This design was run with modified .lib files in place of the original ASAP7 PDK's. Gate delays, capacitances and power were changed (see the excerpt below), so these are not the results of the original ASAP7. The PDK's .lef, .gds and wire RC files are unchanged.

[src/rtl/boreal_pkg.sv]
`default_nettype none
// ============================================================================
// Module : boreal_pkg
// Brief  : Shared types and constants for the Boreal telemetry sequencer:
//          FSM state encoding, frame sync word, status register map and the
//          header word builder.
// Rev    : 1.0  initial release
// ============================================================================
package boreal_pkg;

  typedef enum logic [2:0] {
    ST_IDLE   = 3'd0,
    ST_H_RD   = 3'd1,
    ST_H_CAP  = 3'd2,
    ST_S_HDR  = 3'd3,
    ST_S_RD   = 3'd4,
    ST_S_CAP  = 3'd5,
    ST_S_SEND = 3'd6
  } state_t;

  localparam logic [15:0] SYNC_WORD_DEFAULT = 16'hB0EA;
  localparam logic [15:0] DEAD_WORD         = 16'hDEAD;

  // Status register map
  localparam logic [2:0] ADDR_MU     = 3'd0;
  localparam logic [2:0] ADDR_SIGMA  = 3'd1;
  localparam logic [2:0] ADDR_RHO    = 3'd2;
  localparam logic [2:0] ADDR_PHI    = 3'd3;
  localparam logic [2:0] ADDR_THETA1 = 3'd4;
  localparam logic [2:0] ADDR_THETA2 = 3'd5;

  // Frame word 1: sequence number in the top byte, register count in the low bits
  function automatic logic [15:0] header_word(input logic [7:0] seq, input logic [2:0] nregs);
    return {seq, 5'd0, nregs};
  endfunction

endpackage
`default_nettype wire

[src/rtl/boreal_period_timer.sv]
`default_nettype none
// ============================================================================
// Module : boreal_period_timer
// Brief  : Free-running sweep period counter. Raises a single pending sweep
//          request on each wrap and flags a sticky overrun when a wrap lands
//          while a sweep is already pending or in progress.
// Rev    : 1.0  initial release
// ============================================================================
module boreal_period_timer #(
  parameter int PERIOD_CYCLES = 50000
) (
  input  logic clk,
  input  logic rst,
  input  logic sweep_en,
  input  logic sweep_active,
  input  logic sweep_take,
  input  logic overrun_clr,
  output logic sweep_pend,
  output logic overrun
);

  localparam int             CW         = (PERIOD_CYCLES > 1) ? $clog2(PERIOD_CYCLES) : 1;
  localparam logic [CW-1:0]  LAST_COUNT = CW'(PERIOD_CYCLES - 1);

  logic [CW-1:0] count;
  logic          wrap;
  logic          trigger;
  logic          collide;

  assign wrap    = (count == LAST_COUNT);
  assign trigger = wrap && sweep_en;
  // A trigger never queues behind another one: it becomes an overrun instead.
  assign collide = sweep_pend || sweep_active;

  // Period counter 0..PERIOD_CYCLES-1, wrapping
  always_ff @(posedge clk or posedge rst) begin
    if (rst)       count <= '0;
    else if (wrap) count <= '0;
    else           count <= count + CW'(1);
  end

  // Pending sweep flag, consumed by the sequencer when it starts a frame
  always_ff @(posedge clk or posedge rst) begin
    if (rst)                       sweep_pend <= 1'b0;
    else if (trigger && !collide)  sweep_pend <= 1'b1;
    else if (sweep_take)           sweep_pend <= 1'b0;
  end

  // Sticky overrun; a clear beats a same-cycle set
  always_ff @(posedge clk or posedge rst) begin
    if (rst)                     overrun <= 1'b0;
    else if (overrun_clr)        overrun <= 1'b0;
    else if (trigger && collide) overrun <= 1'b1;
  end

endmodule
`default_nettype wire

[src/rtl/boreal_telemetry_sequencer.sv]
`default_nettype none
// ============================================================================
// Module : boreal_telemetry_sequencer
// Brief  : Arbitrates the Boreal status register file between host single
//          reads and a periodic telemetry sweep, and streams each sweep as a
//          framed, XOR-checksummed packet on a valid/ready word stream.
// Rev    : 1.0  initial release
// ============================================================================
module boreal_telemetry_sequencer
  import boreal_pkg::*;
#(
  parameter int          PERIOD_CYCLES = 50000,
  parameter int          NUM_REGS      = 6,
  parameter logic [15:0] SYNC_WORD     = SYNC_WORD_DEFAULT
) (
  input  logic        clk,
  input  logic        rst,
  input  logic        sweep_en,
  input  logic        host_req,
  input  logic [2:0]  host_addr,
  output logic        host_ack,
  output logic [15:0] host_data,
  output logic [2:0]  reg_addr,
  output logic        reg_rd_en,
  input  logic [15:0] reg_rd_data,
  output logic        tx_valid,
  output logic [15:0] tx_data,
  output logic        tx_last,
  input  logic        tx_ready,
  output logic        overrun,
  input  logic        overrun_clr,
  output logic [7:0]  frame_seq
);

  // Word numbering inside a frame: 0 sync, 1 header, 2.. registers, then checksum
  localparam logic [3:0] REG_FIRST   = 4'd2;
  localparam logic [3:0] WORD_CHK    = 4'(NUM_REGS + 2);
  localparam logic [3:0] WORD_END    = 4'(NUM_REGS + 3);
  localparam logic [2:0] NREGS_FIELD = 3'(NUM_REGS);

  state_t        state, state_n;
  state_t        ret_st, ret_n;
  state_t        resume;
  logic [3:0]    wcnt, wcnt_n, w_next;
  logic [15:0]   chk, chk_n;
  logic          tx_valid_n, tx_last_n;
  logic [15:0]   tx_data_n;
  logic [7:0]    seq_n;
  logic          host_pend, host_pend_n;
  logic [2:0]    haddr, haddr_n;
  logic [15:0]   host_data_q, host_data_q_n;
  logic [2:0]    addr_hold;
  logic [2:0]    reg_idx;
  logic [15:0]   hdr_word;
  logic          sweep_pend;
  logic          sweep_take;
  logic          sweep_active;
  logic          accept;

  assign accept   = tx_valid && tx_ready;
  assign w_next   = wcnt + 4'd1;
  assign reg_idx  = 3'(wcnt - REG_FIRST);
  assign hdr_word = header_word(frame_seq, NREGS_FIELD);

  // A host read that interrupts a frame still counts as sweep activity.
  assign sweep_active = (state == ST_S_HDR) || (state == ST_S_RD) ||
                        (state == ST_S_CAP) || (state == ST_S_SEND) ||
                        (((state == ST_H_RD) || (state == ST_H_CAP)) && (ret_st != ST_IDLE));

  // Register file strobes; the address holds its last value between reads
  assign reg_rd_en = (state == ST_H_RD) || (state == ST_S_RD);
  assign reg_addr  = (state == ST_H_RD) ? haddr :
                     (state == ST_S_RD) ? reg_idx : addr_hold;

  // Host result is presented in the ack cycle straight from the register file, then held
  assign host_ack  = (state == ST_H_CAP);
  assign host_data = (state == ST_H_CAP) ? reg_rd_data : host_data_q;

  boreal_period_timer #(
    .PERIOD_CYCLES (PERIOD_CYCLES)
  ) u_timer (
    .clk          (clk),
    .rst          (rst),
    .sweep_en     (sweep_en),
    .sweep_active (sweep_active),
    .sweep_take   (sweep_take),
    .overrun_clr  (overrun_clr),
    .sweep_pend   (sweep_pend),
    .overrun      (overrun)
  );

  // Where the frame continues after the word currently being accepted
  always_comb begin
    resume = ST_IDLE;
    if (w_next == WORD_END)
      resume = ST_IDLE;
    else if ((w_next >= REG_FIRST) && (w_next < WORD_CHK))
      resume = ST_S_RD;
    else
      resume = ST_S_HDR;
  end

  // Next-state and datapath updates for the sequencer
  always_comb begin
    state_n       = state;
    ret_n         = ret_st;
    wcnt_n        = wcnt;
    chk_n         = chk;
    tx_valid_n    = tx_valid;
    tx_data_n     = tx_data;
    tx_last_n     = tx_last;
    seq_n         = frame_seq;
    host_data_q_n = host_data_q;
    host_pend_n   = host_pend;
    haddr_n       = haddr;
    sweep_take    = 1'b0;

    // A request arriving while one is outstanding is dropped
    if (host_req && !host_pend) begin
      host_pend_n = 1'b1;
      haddr_n     = host_addr;
    end

    case (state)
      ST_IDLE: begin
        if (host_pend) begin
          state_n = ST_H_RD;
          ret_n   = ST_IDLE;
        end else if (sweep_pend) begin
          state_n    = ST_S_HDR;
          sweep_take = 1'b1;
          wcnt_n     = 4'd0;
          chk_n      = 16'd0;
        end
      end

      ST_H_RD: state_n = ST_H_CAP;

      ST_H_CAP: begin
        host_data_q_n = reg_rd_data;
        host_pend_n   = 1'b0;
        state_n       = ret_st;
      end

      // Non-register words: sync, header, or checksum after a host interruption
      ST_S_HDR: begin
        tx_valid_n = 1'b1;
        tx_data_n  = (wcnt == 4'd0) ? SYNC_WORD :
                     (wcnt == 4'd1) ? hdr_word  : chk;
        tx_last_n  = (wcnt == WORD_CHK);
        state_n    = ST_S_SEND;
      end

      ST_S_RD: state_n = ST_S_CAP;

      ST_S_CAP: begin
        tx_valid_n = 1'b1;
        tx_data_n  = reg_rd_data;
        tx_last_n  = 1'b0;
        state_n    = ST_S_SEND;
      end

      ST_S_SEND: begin
        if (accept) begin
          chk_n      = chk ^ tx_data;
          wcnt_n     = w_next;
          tx_valid_n = 1'b0;
          tx_last_n  = 1'b0;
          if (tx_last)
            seq_n = frame_seq + 8'd1;
          if (host_pend) begin
            state_n = ST_H_RD;
            ret_n   = resume;
          end else if (resume == ST_S_HDR) begin
            // Header and checksum follow back-to-back without an extra cycle
            tx_valid_n = 1'b1;
            tx_data_n  = (w_next == 4'd1) ? hdr_word : (chk ^ tx_data);
            tx_last_n  = (w_next == WORD_CHK);
          end else begin
            state_n = resume;
          end
        end
      end

      default: state_n = ST_IDLE;
    endcase
  end

  // State and datapath registers; reset abandons any frame in flight
  always_ff @(posedge clk or posedge rst) begin
    if (rst) begin
      state       <= ST_IDLE;
      ret_st      <= ST_IDLE;
      wcnt        <= 4'd0;
      chk         <= 16'd0;
      tx_valid    <= 1'b0;
      tx_data     <= 16'd0;
      tx_last     <= 1'b0;
      frame_seq   <= 8'd0;
      host_data_q <= 16'd0;
      host_pend   <= 1'b0;
      haddr       <= 3'd0;
      addr_hold   <= 3'd0;
    end else begin
      state       <= state_n;
      ret_st      <= ret_n;
      wcnt        <= wcnt_n;
      chk         <= chk_n;
      tx_valid    <= tx_valid_n;
      tx_data     <= tx_data_n;
      tx_last     <= tx_last_n;
      frame_seq   <= seq_n;
      host_data_q <= host_data_q_n;
      host_pend   <= host_pend_n;
      haddr       <= haddr_n;
      addr_hold   <= reg_addr;
    end
  end

endmodule
`default_nettype wire

[config.mk]
export PLATFORM = asap7
export DESIGN_NAME = boreal_telemetry_sequencer
export DESIGN_NICKNAME = d
export VERILOG_FILES = /design/src/rtl/boreal_pkg.sv /design/src/rtl/boreal_period_timer.sv /design/src/rtl/boreal_telemetry_sequencer.sv
export SDC_FILE = /design/constraint.sdc
export NUM_CORES = 1
export LEC_CHECK = 0
export BUFFER_PORTS_ARGS = -buffer_cell BUFx2_ASAP7_75t_R
export CAP_MARGIN = 20
export CORE_MARGIN = 0.75
export CORE_UTILIZATION = 59
export CORNER = TC
export DETAILED_ROUTE_END_ITERATION = 12
export MAX_ROUTING_LAYER = M5
export PLACE_DENSITY = 0.84
export SLEW_MARGIN = 10
export SYNTH_ARGS = -nofsm -noshare
export SYNTH_HDL_FRONTEND = slang
export SYNTH_HIERARCHICAL = 1
export SYNTH_MINIMUM_KEEP_SIZE = 0
export SYNTH_SLANG_ARGS = --single-unit
export TC_NLDM_LIB_FILES = /design/modified/asap7sc7p5t_AO_RVT_TT_nldm_211120.lib /design/modified/asap7sc7p5t_INVBUF_RVT_TT_nldm_220122.lib /design/modified/asap7sc7p5t_OA_RVT_TT_nldm_211120.lib /design/modified/asap7sc7p5t_SIMPLE_RVT_TT_nldm_211120.lib /design/modified/asap7sc7p5t_SEQ_RVT_TT_nldm_220123.lib
[constraint.sdc]
# times in ps, capacitances in fF
create_clock -name clk -period 520 [get_ports clk]
set_input_delay 26 -clock clk [delete_from_list [all_inputs] [get_ports clk]]
set_output_delay 26 -clock clk [all_outputs]
set_load 2 [all_outputs]
[asap7_excerpts/config.mk]
# From asap7/config.mk (excerpt)
# The design's config.mk overrides what is set with ?=.
export DONT_USE_CELLS          = *x1p*_ASAP7* *xp*_ASAP7*
export DONT_USE_CELLS          += SDF* ICG*
export IO_PLACER_H             ?= M4
export IO_PLACER_V             ?= M5
export MIN_ROUTING_LAYER       ?= M2
export MIN_CLK_ROUTING_LAYER   ?= M4
export MAX_ROUTING_LAYER       ?= M7
[asap7_excerpts/tech.lef]
# From asap7/lef/asap7_tech_1x_201209.lef (excerpt)
LAYER M2
  TYPE ROUTING ;
  DIRECTION HORIZONTAL ;
  WIDTH 0.018 ;
  PITCH 0.045 0.036 ;
END M2
LAYER M3
  TYPE ROUTING ;
  DIRECTION VERTICAL ;
  PITCH 0.036 ;
  WIDTH 0.018 ;
END M3
LAYER M4
  TYPE ROUTING ;
  DIRECTION HORIZONTAL ;
  PITCH 0.048 ;
  WIDTH 0.024 ;
END M4
LAYER M5
  TYPE ROUTING ;
  DIRECTION VERTICAL ;
  PITCH 0.048 ;
  WIDTH 0.024 ;
END M5
LAYER M6
  TYPE ROUTING ;
  DIRECTION HORIZONTAL ;
  PITCH 0.064 ;
  WIDTH 0.032 ;
END M6
LAYER M7
  TYPE ROUTING ;
  DIRECTION VERTICAL ;
  PITCH 0.064 ;
  WIDTH 0.032 ;
  TYPE ROUTING ;
  DIRECTION VERTICAL ;
END M7
# From asap7/lef/asap7sc7p5t_28_R_1x_220121a.lef (excerpt)
SITE asap7sc7p5t
  CLASS CORE ;
  SIZE 0.054 BY 0.270 ;
END asap7sc7p5t
[asap7_excerpts/setRC.tcl]
# From asap7/setRC.tcl (excerpt)
# kohm/um and fF/um, for estimates until the routed wires are extracted.
set_layer_rc -layer M2 -resistance 4.62311E-02 -capacitance 1.84542E-01
set_layer_rc -layer M3 -resistance 3.63251E-02 -capacitance 1.53955E-01
set_layer_rc -layer M4 -resistance 2.03083E-02 -capacitance 1.89434E-01
set_layer_rc -layer M5 -resistance 1.93005E-02 -capacitance 1.71593E-01
set_layer_rc -layer M6 -resistance 1.18619E-02 -capacitance 1.76146E-01
set_layer_rc -layer M7 -resistance 1.25311E-02 -capacitance 1.47030E-01
set_wire_rc -signal -resistance 3.23151E-02 -capacitance 1.73323E-01
set_wire_rc -clock -resistance 5.13971E-02 -capacitance 1.44549E-01
[asap7_excerpts/modified/cells.lib]
/* Modified .lib (not the original ASAP7 values) */
/* Excerpt of the modified library that the flow read. Cells: for some kinds of gate, the type with
   the most instances after synthesis of run 1. Some cells of the worst setup path after synthesis
   of run 1 are included. Delay tables are given for some arcs of that path, cut to the rows and
   columns near its slews and loads. Of an arc's conditions, only those that set its delay on the
   path are kept. Further tables are examples, with their first few index points only. Units and
   nominal conditions, the same in each file, are given once. Everything else is left out. */
/* /design/modified/asap7sc7p5t_AO_RVT_TT_nldm_211120.lib (modified) */
library (asap7sc7p5t_AO_RVT_TT_nldm_211120) {
  delay_model : table_lookup;
  capacitive_load_unit (1,ff);
  leakage_power_unit : "1pW";
  time_unit : "1ps";
  voltage_unit : "1V";
  nom_voltage : 0.7;
  lu_table_template (delay_template_7x7_x1) {
    variable_1 : input_net_transition;
    variable_2 : total_output_net_capacitance;
  }
  power_lut_template (power_template_7x7_x1) {
    variable_1 : input_transition_time;
    variable_2 : total_output_net_capacitance;
  }
  cell (AO21x1_ASAP7_75t_R) {
    area : 0.08748;
    leakage_power () {
      value : 116.48;
    }
    pin (Y) {
      direction : output;
      function : "(A1 * A2) + (B)";
      timing () {
        related_pin : "A1";
        timing_sense : positive_unate;
        timing_type : combinational;
        cell_rise (delay_template_7x7_x1) {
          index_1 ("5, 10, 20");
          index_2 ("0.72, 1.44");
          values ( \
            "8.58254, 10.2671", \
            "9.15282, 10.8365", \
            "10.2004, 11.8859" \
          );
        }
      }
      internal_power () {
        related_pin : "B";
        when : "(!A1 * !A2)";
        rise_power (power_template_7x7_x1) {
          index_1 ("5, 10");
          index_2 ("0.72, 1.44");
          values ( \
            "0.102083, 0.106177", \
            "0.0978811, 0.101744" \
          );
        }
      }
    }
    pin (A1) {
      direction : input;
      capacitance : 0.389217;
    }
    pin (A2) {
      direction : input;
      capacitance : 0.399014;
    }
    pin (B) {
      direction : input;
      capacitance : 0.399516;
    }
  }
}
/* /design/modified/asap7sc7p5t_INVBUF_RVT_TT_nldm_220122.lib (modified) */
library (asap7sc7p5t_INVBUF_RVT_TT_nldm_211120) {
  lu_table_template (delay_template_7x7_x1) {
    variable_1 : input_net_transition;
    variable_2 : total_output_net_capacitance;
  }
  power_lut_template (power_template_7x7_x1) {
    variable_1 : input_transition_time;
    variable_2 : total_output_net_capacitance;
  }
  cell (BUFx2_ASAP7_75t_R) {
    area : 0.0729;
    leakage_power () {
      value : 147.34;
    }
    pin (Y) {
      direction : output;
      function : "A";
      timing () {
        related_pin : "A";
        timing_sense : positive_unate;
        timing_type : combinational;
        cell_rise (delay_template_7x7_x1) {
          index_1 ("5, 10, 20");
          index_2 ("1.44, 2.88, 5.76");
          values ( \
            "9.25511, 11.0671, 14.3324", \
            "10.2266, 12.0006, 15.3257", \
            "11.9922, 13.7781, 17.029" \
          );
        }
      }
      internal_power () {
        related_pin : "A";
        rise_power (power_template_7x7_x1) {
          index_1 ("5, 10, 20");
          index_2 ("1.44, 2.88, 5.76");
          values ( \
            "0.149462, 0.156609, 0.163064", \
            "0.146327, 0.152881, 0.16019", \
            "0.139802, 0.143986, 0.148679" \
          );
        }
      }
    }
    pin (A) {
      direction : input;
      capacitance : 0.550307;
    }
  }
  cell (INVx1_ASAP7_75t_R) {
    area : 0.04374;
    leakage_power () {
      value : 54.7399;
    }
    pin (Y) {
      direction : output;
      function : "!A";
    }
    pin (A) {
      direction : input;
      capacitance : 0.440149;
    }
  }
  cell (INVx3_ASAP7_75t_R) {
    area : 0.0729;
    pin (Y) {
      direction : output;
      function : "!A";
      timing () {
        related_pin : "A";
        timing_sense : negative_unate;
        timing_type : combinational;
        cell_fall (delay_template_7x7_x1) {
          index_1 ("20, 40");
          index_2 ("2.88, 5.76");
          values ( \
            "8.79024, 11.9762", \
            "11.6177, 15.9921" \
          );
        }
      }
    }
    pin (A) {
      direction : input;
      capacitance : 1.25447;
    }
  }
}
/* /design/modified/asap7sc7p5t_OA_RVT_TT_nldm_211120.lib (modified) */
library (asap7sc7p5t_OA_RVT_TT_nldm_211120) {
  lu_table_template (delay_template_7x7_x1) {
    variable_1 : input_net_transition;
    variable_2 : total_output_net_capacitance;
  }
  cell (OA21x2_ASAP7_75t_R) {
    area : 0.10206;
    leakage_power () {
      value : 133.367;
    }
    pin (Y) {
      direction : output;
      function : "(A1 * B) + (A2 * B)";
      timing () {
        related_pin : "A1";
        timing_sense : positive_unate;
        timing_type : combinational;
        cell_rise (delay_template_7x7_x1) {
          index_1 ("5, 10");
          index_2 ("1.44, 2.88, 5.76");
          values ( \
            "15.9865, 18.7817, 23.633", \
            "17.1392, 19.9324, 24.7778" \
          );
        }
      }
    }
    pin (A1) {
      direction : input;
      capacitance : 0.532497;
    }
    pin (A2) {
      direction : input;
      capacitance : 0.561495;
    }
    pin (B) {
      direction : input;
      capacitance : 0.549748;
    }
  }
}
/* /design/modified/asap7sc7p5t_SIMPLE_RVT_TT_nldm_211120.lib (modified) */
library (asap7sc7p5t_SIMPLE_RVT_TT_nldm_211120) {
  lu_table_template (delay_template_7x7_x1) {
    variable_1 : input_net_transition;
    variable_2 : total_output_net_capacitance;
  }
  cell (AND3x1_ASAP7_75t_R) {
    area : 0.08748;
    leakage_power () {
      value : 109.828;
    }
    pin (Y) {
      direction : output;
      function : "(A * B * C)";
      timing () {
        related_pin : "A";
        timing_sense : positive_unate;
        timing_type : combinational;
        cell_rise (delay_template_7x7_x1) {
          index_1 ("5, 10");
          index_2 ("0.72, 1.44, 2.88");
          values ( \
            "17.3035, 20.2916, 25.4018", \
            "18.3272, 21.3527, 26.4042" \
          );
        }
      }
    }
    pin (A) {
      direction : input;
      capacitance : 0.57796;
    }
    pin (B) {
      direction : input;
      capacitance : 0.541955;
    }
    pin (C) {
      direction : input;
      capacitance : 0.541244;
    }
  }
  cell (NAND2x1_ASAP7_75t_R) {
    area : 0.08748;
    leakage_power () {
      value : 64.7772;
    }
    pin (Y) {
      direction : output;
      function : "(!A) + (!B)";
      timing () {
        related_pin : "A";
        timing_sense : negative_unate;
        timing_type : combinational;
        cell_rise (delay_template_7x7_x1) {
          index_1 ("5, 10");
          index_2 ("0.72, 1.44");
          values ( \
            "6.95266, 8.93867", \
            "8.10197, 10.1532" \
          );
        }
      }
    }
    pin (A) {
      direction : input;
      capacitance : 0.930772;
    }
    pin (B) {
      direction : input;
      capacitance : 0.930911;
    }
  }
  cell (NOR2x1_ASAP7_75t_R) {
    area : 0.08748;
    leakage_power () {
      value : 50.0583;
    }
    pin (Y) {
      direction : output;
      function : "(!A * !B)";
      timing () {
        related_pin : "A";
        timing_sense : negative_unate;
        timing_type : combinational;
        cell_rise (delay_template_7x7_x1) {
          index_1 ("5, 10, 20");
          index_2 ("0.72, 1.44, 2.88");
          values ( \
            "6.83716, 8.90402, 12.9758", \
            "7.94484, 10.028, 14.1209", \
            "9.70351, 12.0216, 16.1364" \
          );
        }
      }
    }
    pin (A) {
      direction : input;
      capacitance : 0.851156;
    }
    pin (B) {
      direction : input;
      capacitance : 0.864603;
    }
  }
  cell (OR3x1_ASAP7_75t_R) {
    area : 0.08748;
    leakage_power () {
      value : 63.2234;
    }
    pin (Y) {
      direction : output;
      function : "(A) + (B) + (C)";
      timing () {
        related_pin : "A";
        timing_sense : positive_unate;
        timing_type : combinational;
        cell_fall (delay_template_7x7_x1) {
          index_1 ("10, 20");
          index_2 ("1.44, 2.88");
          values ( \
            "23.6974, 28.3158", \
            "25.9295, 30.5422" \
          );
        }
      }
    }
    pin (A) {
      direction : input;
      capacitance : 0.455462;
    }
    pin (B) {
      direction : input;
      capacitance : 0.425858;
    }
    pin (C) {
      direction : input;
      capacitance : 0.426078;
    }
  }
  cell (OR4x1_ASAP7_75t_R) {
    area : 0.10206;
    pin (Y) {
      direction : output;
      function : "(A) + (B) + (C) + (D)";
      timing () {
        related_pin : "D";
        timing_sense : positive_unate;
        timing_type : combinational;
        cell_fall (delay_template_7x7_x1) {
          index_1 ("10, 20, 40");
          index_2 ("0.72, 1.44");
          values ( \
            "29.394, 32.5594", \
            "30.8482, 34.0299", \
            "33.5097, 36.6822" \
          );
        }
      }
    }
    pin (A) {
      direction : input;
      capacitance : 0.459055;
    }
    pin (B) {
      direction : input;
      capacitance : 0.424928;
    }
    pin (C) {
      direction : input;
      capacitance : 0.421788;
    }
    pin (D) {
      direction : input;
      capacitance : 0.436769;
    }
  }
  cell (TIEHIx1_ASAP7_75t_R) {
    area : 0.04374;
    leakage_power () {
      value : 0.605015;
    }
    pin (H) {
      direction : output;
      function : "1";
    }
  }
  cell (XNOR2x1_ASAP7_75t_R) {
    area : 0.17496;
    pin (Y) {
      direction : output;
      function : "(A * B) + (!A * !B)";
      timing () {
        related_pin : "B";
        timing_sense : negative_unate;
        timing_type : combinational;
        when : "!A";
        cell_rise (delay_template_7x7_x1) {
          index_1 ("10, 20");
          index_2 ("0.72, 1.44");
          values ( \
            "7.01671, 8.80126", \
            "8.52365, 10.4302" \
          );
        }
      }
    }
    pin (A) {
      direction : input;
      capacitance : 1.29163;
    }
    pin (B) {
      direction : input;
      capacitance : 1.2889;
    }
  }
  cell (XOR2x2_ASAP7_75t_R) {
    area : 0.16038;
    leakage_power () {
      value : 172.292;
    }
    pin (Y) {
      direction : output;
      function : "(A * !B) + (!A * B)";
    }
    pin (A) {
      direction : input;
      capacitance : 0.782711;
    }
    pin (B) {
      direction : input;
      capacitance : 0.826226;
    }
  }
}
/* /design/modified/asap7sc7p5t_SEQ_RVT_TT_nldm_220123.lib (modified) */
library (asap7sc7p5t_SEQ_RVT_TT_nldm_220123) {
  lu_table_template (delay_template_7x7) {
    variable_1 : input_net_transition;
    variable_2 : total_output_net_capacitance;
  }
  power_lut_template (passive_power_template_7x1) {
    variable_1 : input_transition_time;
  }
  cell (DFFASRHQNx1_ASAP7_75t_R) {
    area : 0.37908;
    leakage_power () {
      value : 190.446;
    }
    pin (QN) {
      direction : output;
      function : "IQN";
      timing () {
        related_pin : "CLK";
        timing_sense : non_unate;
        timing_type : rising_edge;
        cell_rise (delay_template_7x7) {
          index_1 ("5, 10, 20");
          index_2 ("2.88, 5.76");
          values ( \
            "44.2011, 53.7939", \
            "45.3767, 54.9701", \
            "47.6639, 57.254" \
          );
        }
      }
    }
    pin (CLK) {
      direction : input;
      capacitance : 0.402722;
      internal_power () {
        when : "(!D * !RESETN * !SETN * !QN)";
        rise_power (passive_power_template_7x1) {
          index_1 ("5, 10, 20");
          values ( \
            "0.256333, 0.253544, 0.248859" \
          );
        }
      }
    }
    pin (D) {
      direction : input;
      capacitance : 0.488661;
    }
    pin (RESETN) {
      direction : input;
      capacitance : 0.643617;
    }
    pin (SETN) {
      direction : input;
      capacitance : 0.939122;
    }
    ff (IQN,IQNN) {
      clear : "!SETN";
      clocked_on : "CLK";
      next_state : "!D";
      preset : "!RESETN";
    }
  }
}
(results with the modified .lib)
* The excerpt's cells in the synthesized netlist of run 1
** Cells by type
- DFFASRHQNx1 :: number 92, area of all instances 34.875 um^2
- AO21x1 :: number 80, area of all instances 6.998 um^2
- BUFx2 :: number 68, area of all instances 4.957 um^2
- INVx1 :: number 62, area of all instances 2.712 um^2
- OA21x2 :: number 30, area of all instances 3.062 um^2
- AND3x1 :: number 25, area of all instances 2.187 um^2
- NOR2x1 :: number 25, area of all instances 2.187 um^2
- NAND2x1 :: number 24, area of all instances 2.100 um^2
- OR3x1 :: number 24, area of all instances 2.100 um^2
- XOR2x2 :: number 21, area of all instances 3.368 um^2
- OR4x1 :: number 3, area of all instances 0.306 um^2
- XNOR2x1 :: number 2, area of all instances 0.350 um^2
- TIEHIx1 :: number 2, area of all instances 0.087 um^2
- INVx3 :: number 1, area of all instances 0.073 um^2
- types not in the excerpt (22) :: number 122, area of all instances 14.842 um^2
- total :: number 581, area of all instances 80.205 um^2

* Slew, load and delay along the worst setup path after synthesis of run 1
OpenSTA, ideal clock, no wires.
** Launch
- Path type :: reg2reg
- Clock arrival at the launching flip-flop :: 0.0 ps
** Arcs
- DFFASRHQNx1 :: pins CLK->QN, edge in and out rise->rise, slew at the input 0.0 ps, load capacitance 4.21 fF, arc delay 47.5 ps, arrival at the output 47.5 ps
- INVx3 :: pins A->Y, edge in and out rise->fall, slew at the input 34.3 ps, load capacitance 4.42 fF, arc delay 13.0 ps, arrival at the output 60.4 ps
- OR3x1 :: pins A->Y, edge in and out fall->fall, slew at the input 14.3 ps, load capacitance 2.19 fF, arc delay 27.1 ps, arrival at the output 87.5 ps
- OR5x1 :: pins C->Y, edge in and out fall->fall, slew at the input 17.0 ps, load capacitance 2.49 fF, arc delay 43.2 ps, arrival at the output 130.7 ps
- OR4x1 :: pins D->Y, edge in and out fall->fall, slew at the input 22.5 ps, load capacitance 1.29 fF, arc delay 33.7 ps, arrival at the output 164.4 ps
- XNOR2x1 :: pins B->Y, edge in and out fall->rise, slew at the input 14.2 ps, load capacitance 0.49 fF, arc delay 7.1 ps, arrival at the output 171.4 ps
** End of the path
- Arrival time :: 171.4 ps
- Data required time :: 507.1 ps
- Path slack :: 335.7 ps

(results with the modified .lib)
==> results of run 1 <==
logic make-up after synthesis:
kind of cell    count (synthesis)
xor+xnor                       35
simple gates                  143
buf+inv                       136
compound gates                173
other cells                     2
flops                          92
cells in the mapped netlist (all sizes together):
cell type / number / share of area (%)
AO32: 3 / 0.44
NAND2: 25 / 2.8
OR3: 24 / 2.6
XNOR2: 14 / 2.8
OR5: 3 / 0.44
OR2: 8 / 0.91
NAND3: 4 / 0.80
OR4: 5 / 0.67
AO21: 80 / 8.7
AO221: 13 / 2.4
AO22: 1 / 0.16
AND2: 14 / 1.5
AND3: 25 / 2.7
OA211: 13 / 1.9
AND4: 4 / 0.51
BUF: 72 / 6.6
TIEHI: 2 / 0.11
AND5: 6 / 0.87
INV: 64 / 3.5
OAI22: 3 / 0.55
OA21: 30 / 3.8
NOR2: 25 / 2.7
AOI22: 1 / 0.18
DFFASRHQN: 92 / 43
AO222: 2 / 0.44
AOI21: 9 / 1.3
XOR2: 21 / 4.2
OA31: 1 / 0.27
OAI21: 17 / 2.5
critical path, delay by kind of cell, from the launching register on:
| family | cells | cell delay [ps] |
|---|---|---|
| DFF | 1 | 67 |
| buffers and inverters | 2 | 46 |
| and+or+nand+nor | 2 | 127 |
| AOI/OAI and AO/OA | 1 | 14 |
flip-flops by register name, summed over array words and instances, names as in the netlist:
register            flops
haddr                   3
chk                    16
tx_valid                1
tx_data                16
frame_seq               8
u_timer/count          16
host_pend               1
addr_hold               3
tx_last                 1
u_timer/sweep_pend      1
ret_st                  2
state                   3
host_data_q            16
u_timer/overrun         1
wcnt                    4
area by class of cell:
| type | count | area (sq um) |
|---|---|---|
| fill | 699 | 42.95 |
| multi-input combinational | 351 | 37.09 |
| sequential | 92 | 34.88 |
| timing repair buffer | 76 | 6.036 |
| tie | 92 | 4.024 |
| inverter | 64 | 2.858 |
| tap | 84 | 2.449 |
| clock buffer | 10 | 1.064 |
| clock inverter | 6 | 0.3062 |
power by group through the flow:
| stage | sequential [mW] | combinational (mW) | clock (mW) |
|---|---|---|---|
| 3_3_place_gp | 0.387 | 0.549 | 0 |
| 2_1_floorplan | 0.357 | 0.534 | 0 |
| 6_report | 0.388 | 0.564 | 0.0947 |
| 4_1_cts | 0.387 | 0.560 | 0.0956 |
| 5_1_grt | 0.395 | 0.593 | 0.102 |
| 3_5_place_dp | 0.390 | 0.559 | 0 |
final timing paths:
kind                       slack, ps       startpoint  cells past startpoint               to
min in group asynchronous          5              rst                      3   host_data_q[0]
max in group asynchronous        450              rst                      5       tx_data[3]
setup / recovery                 196         state[1]                      5     host_data[6]
hold / removal                     3  reg_rd_data[10]                      2  host_data_q[10]
hold reg to reg                   38          tx_last                      1          tx_last
setup reg to reg                 229         state[2]                      5          wcnt[1]
repair_timing:
action                    in CTS  in global routing
setup buffers                  0                  0
hold buffers                   1                  1
hold endpoints to repair       1                  7
layer usage:
layer / up-vias / wire [um] / global-route usage (%)
M1: 2050 / - / -
M3: 471 / 794 / 22.92
M2: 3100 / 545 / 27.41
M6: 0 / 0 / -
M5: 0 / 40 / 2.919
M4: 66 / 190 / 2.328
M7: - / 0 / -
==> impl_metrics.yaml, run 1 <==
run_status:
  status: "finished clean"
sta:
  setup_violations: 0
  holdWs_ps: 2.514
  rsz0062_at_grt: "false"
  slew_headroom_pct: 34.89
  drv_slew: 0
  max_freq_mhz: 3091
  period_share_pct: 62.22
  fin_crit_ps: 323.5
  fin_ws_ps: 196.5
  finClkSkew_ps: 2.219
  worstMarginPinSlew_ps: 208.4
  tns_ps: 0
  hold_viol_final: 0
clock_tree:
  clock_path_buffers: 2
  cts_buffers: 9
  cts_tree: "built"
  clk_pin_slew_ps: 13
  cts_sinks: 92
  cts-resized-gates: 0
  cts_max_level: 3
  clockRootBuffer: "BUFx4"
  clk_latency_ps: 33
die:
  start_util_pct: 60.92
  die_area_sq_um: 173.2
  num_rows: 42
  io_pins: 73
  die_width_um: 13.16
  die_y_um: 13.16
  core_sq_um: 131.7
power:
  seqPwrFrac_pct: 37.1
  peakVddDrop_v: 0.003849
  p_per_area_nw_per_um2: 11800
  switching_share_pct: 41.99
  pwr-share-comb_pct: 53.9
  clock_power_share_pct: 9.0
  power_mw: 1.047
  leakage_nw: 48.22
  switchingPower_mw: 0.4396
  p_int_mw: 0.6074
placed_design:
  place_inst: 755
  dp_hpwl_mm: 1.088
  place_area_sq_um: 86.55
  post-place-ws_ps: 235.8
  gp_congestion: 0.6520
  io_buffers: 72
drt:
  avgRoutedWirePerCell_um: 2.026
  first_pass_iters: 4
  via_per_inst: 7.338
  drtAntennaViolNets: 0
  drc: 0
  drt-initial-drc-count: 194
  vias: 5687
  totalWireLength_mm: 1.570
critical_path:
  slowest_stage: "AND3x1"
  start_kind: "flip-flop"
  crit_path_end_kind: "primary output"
  cp.arrival_ps: 298
  worstPathCellList: "INVx1 -> AND3x1 -> NOR2x1 -> AO21x1 -> BUFx2"
  critPathKind: "reg2out"
  crit_fanout: 34
  slowest_delay_ps: 107
  cp.required_ps: 494
job:
  max_cap_viol_count: 0
layout:
  n_antenna_cell: 0
  final_util_pct: 67.38
  fin_area_sq_um: 88.70
  final_cell_mix: "DFFASRHQNx1 (92), TIEHIx1 (92), AO21x1 (80), BUFx2 (74), INVx1 (64)"
  syn2layout_area_growth_pct: 10.60
  nets: 711
  drive_above_1_share_pct: 28.36
  final_cells: 775
synthesis:
  synth_xor_area_share_pct: 7.035
  synth_area_per_cell_sq_um: 0.1380
  synthCells: 581
  yosys.area_share.simple_pct: 16.60
  synth_fa_ha_area_share_pct: 0
  synth_compound_area_share_pct: 22.61
  ys_ff_latch: 92
  yosysUniqueCellTypes: 36
  synth_comb_area_leader: "compound AO/OA/AOI/OAI gates"
  synthesis.area_sq_um: 80.21
  yosysSeqAreaShare_pct: 43.48
  ys_warn_count: 33
global_routing:
  grt-ovfl-total: 0
  grt_pass1_vias: 5173
  globalRouteTotalUtil_pct: 14.81
  grt_pass1_wl_mm: 2.550
  grt_start_max_net_pins: 75
hold_path:
  min_path_type: "in2reg"
(Power assumes the default switching activity.)
==> inputs of run 2 (changes only) <==
--- a/config.mk
+++ b/config.mk
@@ -8,11 +8,11 @@
 export BUFFER_PORTS_ARGS = -buffer_cell BUFx2_ASAP7_75t_R
 export CAP_MARGIN = 20
 export CORE_MARGIN = 0.75
-export CORE_UTILIZATION = 59
+export CORE_UTILIZATION = 54
 export CORNER = TC
 export DETAILED_ROUTE_END_ITERATION = 12
 export MAX_ROUTING_LAYER = M5
-export PLACE_DENSITY = 0.84
+export PLACE_DENSITY = 0.81
 export SLEW_MARGIN = 10
 export SYNTH_ARGS = -nofsm -noshare
 export SYNTH_HDL_FRONTEND = slang
==> constraint.sdc (replaced) <==
# times in ps, capacitances in fF
create_clock -name clk -period 290 [get_ports clk]
set_input_delay 14.5 -clock clk [delete_from_list [all_inputs] [get_ports clk]]
set_output_delay 14.5 -clock clk [all_outputs]
set_load 2 [all_outputs]
(results with the modified .lib)
==> impl_metrics.yaml, run 2 (same netlist as run 1, synthesis figures left out) <==
die:
  io_pins: 73
  die_width_um: 13.69
  die_area_sq_um: 187.3
  num_rows: 44
  start_util_pct: 55.57
  core_sq_um: 144.3
  die_y_um: 13.69
drt:
  drt-initial-drc-count: 172
  avgRoutedWirePerCell_um: 1.994
  wl_m3_um: 844
  first_pass_iters: 4
  wl_m2_um: 555
  drtAntennaViolNets: 0
  top_layer: "M5"
  drc: 0
  vias: 5949
  totalWireLength_mm: 1.637
  via_per_inst: 7.246
  m4_length_um: 194
sta:
  slew_headroom_pct: 56.11
  rsz0062_at_grt: "false"
  tns_ps: 0
  worstMarginPinSlew_ps: 140.4
  drv_slew: 0
  setup_violations: 0
  hold_viol_final: 0
  max_freq_mhz: 4348
  finClkSkew_ps: 3.437
  period_share_pct: 79.31
  fin_crit_ps: 230.0
global_routing:
  grt_start_max_net_pins: 75
  grt_pass1_vias: 5273
  grt_pass1_wl_mm: 2.600
  globalRouteTotalUtil_pct: 13.84
  grt-ovfl-total: 0
critical_path:
  crit_path_end_kind: "flip-flop"
  r2r-start: "state[0]"
  crit_fanout: 15
  start_kind: "flip-flop"
  cp.arrival_ps: 250
  cp.required_ps: 310
  critPathKind: "reg2reg"
  crit_start: "state[0]"
placed_design:
  gp_congestion: 0.6059
  dp_hpwl_mm: 1.126
  io_buffers: 72
clock_tree:
  clock_path_buffers: 2
  clk_pin_slew_ps: 14
  clk_latency_ps: 34
  clockRootBuffer: "BUFx4"
  cts_buffers: 9
  cts_sinks: 92
  cts_max_level: 3
  cts_tree: "built"
  cts_setup_buffers: 0
power:
  p_per_area_nw_per_um2: 20950
  peakVddDrop_v: 0.005174
  leakage_nw: 51.66
hold_path:
  min_path_type: "in2reg"
  hp-start: "host_addr[1]"
layout:
  syn2layout_area_growth_pct: 14.56
  final_common_cell: "BUFx2"
  drive_above_1_share_pct: 32.88
  n_antenna_cell: 0
  final_cell_mix: "BUFx2 (111), DFFASRHQNx1 (92), TIEHIx1 (92), AO21x1 (80), INVx1 (61)"
  final_util_pct: 63.66
  nets: 754
run_status:
  status: "finished clean"
job:
  max_cap_viol_count: 0
[run 2: cell types whose count changed in the layout (fill, tap and decap cells not counted)]
cell	before	now
INVx1	64	61
BUFx3	0	8
BUFx16f	2	0
BUFx2	74	111
INVx2	5	4
BUFx6f	1	2
BUFx12f	0	1
INVx4	0	1
[run 2: metrics by stage]
stage	hold slack [ps]	instance area [sq um]	setup slack, ps	power, mW	std cells
3_5_place_dp	25.57	87.36	68.39	1.713	767
3_3_place_gp	25.08	87.36	73.65	1.692	767
2_1_floorplan	15.01	84.14	105.7	1.598	671
4_1_cts	0.02542	91.37	64.63	1.917	814
6_report	3.854	91.88	60.00	1.925	821
5_1_grt	0.7612	91.88	54.77	1.996	821
[run 2: final cells by class]
cell class                      instances  area, sq um
Timing Repair Buffer                  119        8.792
Inverter                               64        2.858
Tap cell                               88        2.566
Tie cell                               92        4.024
Clock inverter                          3       0.2041
Clock buffer                           12        1.473
Multi-Input combinational cell        351        37.09
Fill cell                             736        52.46
Sequential cell                        92        34.88
[run 2: path summary, 6_finish.rpt]
path                            cells past startpoint             end  slack, ps
worst max-delay path                                6    frame_seq[7]         60
worst min-delay path                                3        haddr[1]          4
worst max register to register                      6    frame_seq[7]         60
worst min register to register                      1         tx_last         39
max in group asynchronous                           3        state[0]        243
min in group asynchronous                           3  host_data_q[1]          6
[run 2: critical path, cell delays in order, from the launching register on]
cell	delay, ps
DFFASRHQNx1	37
BUFx3	15
INVx3	12
OR3x1	51
OR5x1	53
OR4x1	34
XNOR2x1	8
[run 2: report_power, final]
group | leakage [nW] | internal [mW] | switching, mW
clock | 2.26 | 0.0828 | 0.115
combinational | 39.1 | 0.510 | 0.546
sequential | 10.3 | 0.532 | 0.139
total | 51.7 | 1.12 | 0.801
[run 2: layer usage]
metal | track usage [%] | vias to the layer above
M7 | - | -
M6 | - | 0
M5 | 2.973 | 0
M4 | 2.611 | 59
M3 | 21.76 | 509
M2 | 24.57 | 3245
M1 | - | 2136
[run 2: what timing repair did]
item,CTS,global route
endpoints found under the hold margin,21,7
resized for setup,0,0
hold buffers,32,7
==> inputs of run 3 (changes only) <==
--- a/config.mk
+++ b/config.mk
@@ -8,11 +8,11 @@
 export BUFFER_PORTS_ARGS = -buffer_cell BUFx2_ASAP7_75t_R
 export CAP_MARGIN = 20
 export CORE_MARGIN = 0.75
-export CORE_UTILIZATION = 54
+export CORE_UTILIZATION = 59
 export CORNER = TC
 export DETAILED_ROUTE_END_ITERATION = 12
 export MAX_ROUTING_LAYER = M5
-export PLACE_DENSITY = 0.81
+export PLACE_DENSITY = 0.84
 export SLEW_MARGIN = 10
 export SYNTH_ARGS = -nofsm -noshare
 export SYNTH_HDL_FRONTEND = slang
==> constraint.sdc (replaced) <==
# times in ps, capacitances in fF
create_clock -name clk -period 234 [get_ports clk]
set_input_delay 11.7 -clock clk [delete_from_list [all_inputs] [get_ports clk]]
set_output_delay 11.7 -clock clk [all_outputs]
set_load 2 [all_outputs]
(results with the modified .lib)
==> impl_metrics.yaml, run 3 (same netlist as run 1, synthesis figures left out) <==
hold_path:
  hp-start: "host_addr[1]"
  min_path_type: "in2reg"
layout:
  final_cell_mix: "BUFx2 (112), DFFASRHQNx1 (92), TIEHIx1 (92), AO21x1 (80), INVx1 (62)"
  n_antenna_cell: 0
  fin_area_sq_um: 92.26
  drive_above_1_share_pct: 33.47
  fillers: 659
  nets: 762
  final_common_cell: "BUFx2"
  syn2layout_area_growth_pct: 15.03
  final_cells: 825
  final_util_pct: 70.08
drt:
  avgRoutedWirePerCell_um: 1.967
  drc: 0
  top_layer: "M5"
  m4_length_um: 194
  drtAntennaViolNets: 0
  wl_m3_um: 819
  via_per_inst: 7.175
  drt-initial-drc-count: 205
  wl_m2_um: 569
  first_pass_iters: 4
  vias: 5919
  totalWireLength_mm: 1.623
critical_path:
  crit_fanout: 34
  critPathKind: "reg2out"
  crit_path_end_kind: "primary output"
  r2r-start: "state[2]"
  cp.required_ps: 222
  cp.arrival_ps: 207
  crit_start: "state[2]"
  start_kind: "flip-flop"
sta:
  tns_ps: 0
  period_share_pct: 93.57
  hold_viol_final: 0
  fin_crit_ps: 218.9
  worstMarginPinSlew_ps: 107.0
  drv_slew: 0
  holdWs_ps: 2.440
  setup_violations: 0
  max_freq_mhz: 4567
  finClkSkew_ps: 2.274
  rsz0062_at_grt: "false"
  fin_ws_ps: 15.05
  slew_headroom_pct: 66.56
die:
  die_y_um: 13.16
  die_width_um: 13.16
  die_area_sq_um: 173.2
  core_sq_um: 131.7
  io_pins: 73
  num_rows: 42
  start_util_pct: 60.92
placed_design:
  dp_hpwl_mm: 1.147
  place_area_sq_um: 87.92
  post-place-ws_ps: 29.55
  gp_congestion: 0.6630
  io_buffers: 72
  place_inst: 770
global_routing:
  grt-ovfl-total: 0
  globalRouteTotalUtil_pct: 15.20
  grt_start_max_net_pins: 48
  grt_pass1_vias: 5502
  grt_pass1_wl_mm: 2.644
run_status:
  status: "finished clean"
clock_tree:
  clock_path_buffers: 2
  clk_latency_ps: 33
  cts_setup_buffers: 0
  cts_buffers: 9
  clk_pin_slew_ps: 13
  clockRootBuffer: "BUFx4"
  cts_max_level: 3
  cts_sinks: 92
  cts_tree: "built"
power:
  leakage_nw: 52.49
  peakVddDrop_v: 0.008691
  power_mw: 2.377
  p_per_area_nw_per_um2: 25770
job:
  max_cap_viol_count: 0
==> run 3: cell types whose count changed in the layout (fill, tap and decap cells not counted) <==
| cell | delta |
|---|---|
| BUFx12f | -1 |
| BUFx2 | +1 |
| BUFx3 | +6 |
| BUFx6f | +1 |
| INVx1 | +1 |
| INVx2 | +1 |
| INVx4 | -1 |
==> run 3: routing by layer <==
| metal | global-route usage (%) | up-vias |
|---|---|---|
| M1 | - | 2151 |
| M2 | 27.67 | 3217 |
| M3 | 23.90 | 499 |
| M4 | 2.305 | 52 |
| M5 | 3.039 | 0 |
| M6 | - | 0 |
| M7 | - | - |
==> run 3: worst max-delay path: stages (launching register included) <==
cell and delay, ps:
DFFASRHQNx1 61, BUFx3 20, AND3x1 20, BUFx3 25, NOR2x1 13, AO21x1 13
BUFx2 11
==> run 3: final cells by class <==
| type | instances | area (sq um) | share of cell area [%] |
|---|---|---|---|
| Tap cell | 84 | 2.449 | 2.655 |
| Clock inverter | 4 | 0.2041 | 0.2212 |
| Multi-Input combinational cell | 351 | 37.09 | 40.20 |
| Tie cell | 92 | 4.024 | 4.362 |
| Timing Repair Buffer | 127 | 9.535 | 10.34 |
| Clock buffer | 11 | 1.210 | 1.312 |
| Inverter | 64 | 2.872 | 3.113 |
| Sequential cell | 92 | 34.88 | 37.80 |
==> run 3: worst paths after layout <==
check                                   end  slack (ps)  cells after the start
max                            host_data[6]          15                      6
min                                haddr[1]           2                      3
max reg2reg                         wcnt[1]          25                      6
min reg2reg                u_timer/count[0]          40                      0
max in group asynchronous    host_data_q[3]         165                      4
min in group asynchronous         host_pend           3                      3
==> run 3: repair_timing <==
item	CTS	global route
hold endpoints to repair	29	0
resized for setup	0	1
endpoints found under the setup margin	0	7
hold buffers	40	0
==> run 3: power by group <==
part	switching, mW	leakage, nW	internal (mW)
clock network	0.134	1.77	0.0832
logic	0.693	40.4	0.647
registers	0.160	10.3	0.659
total	0.988	52.5	1.39
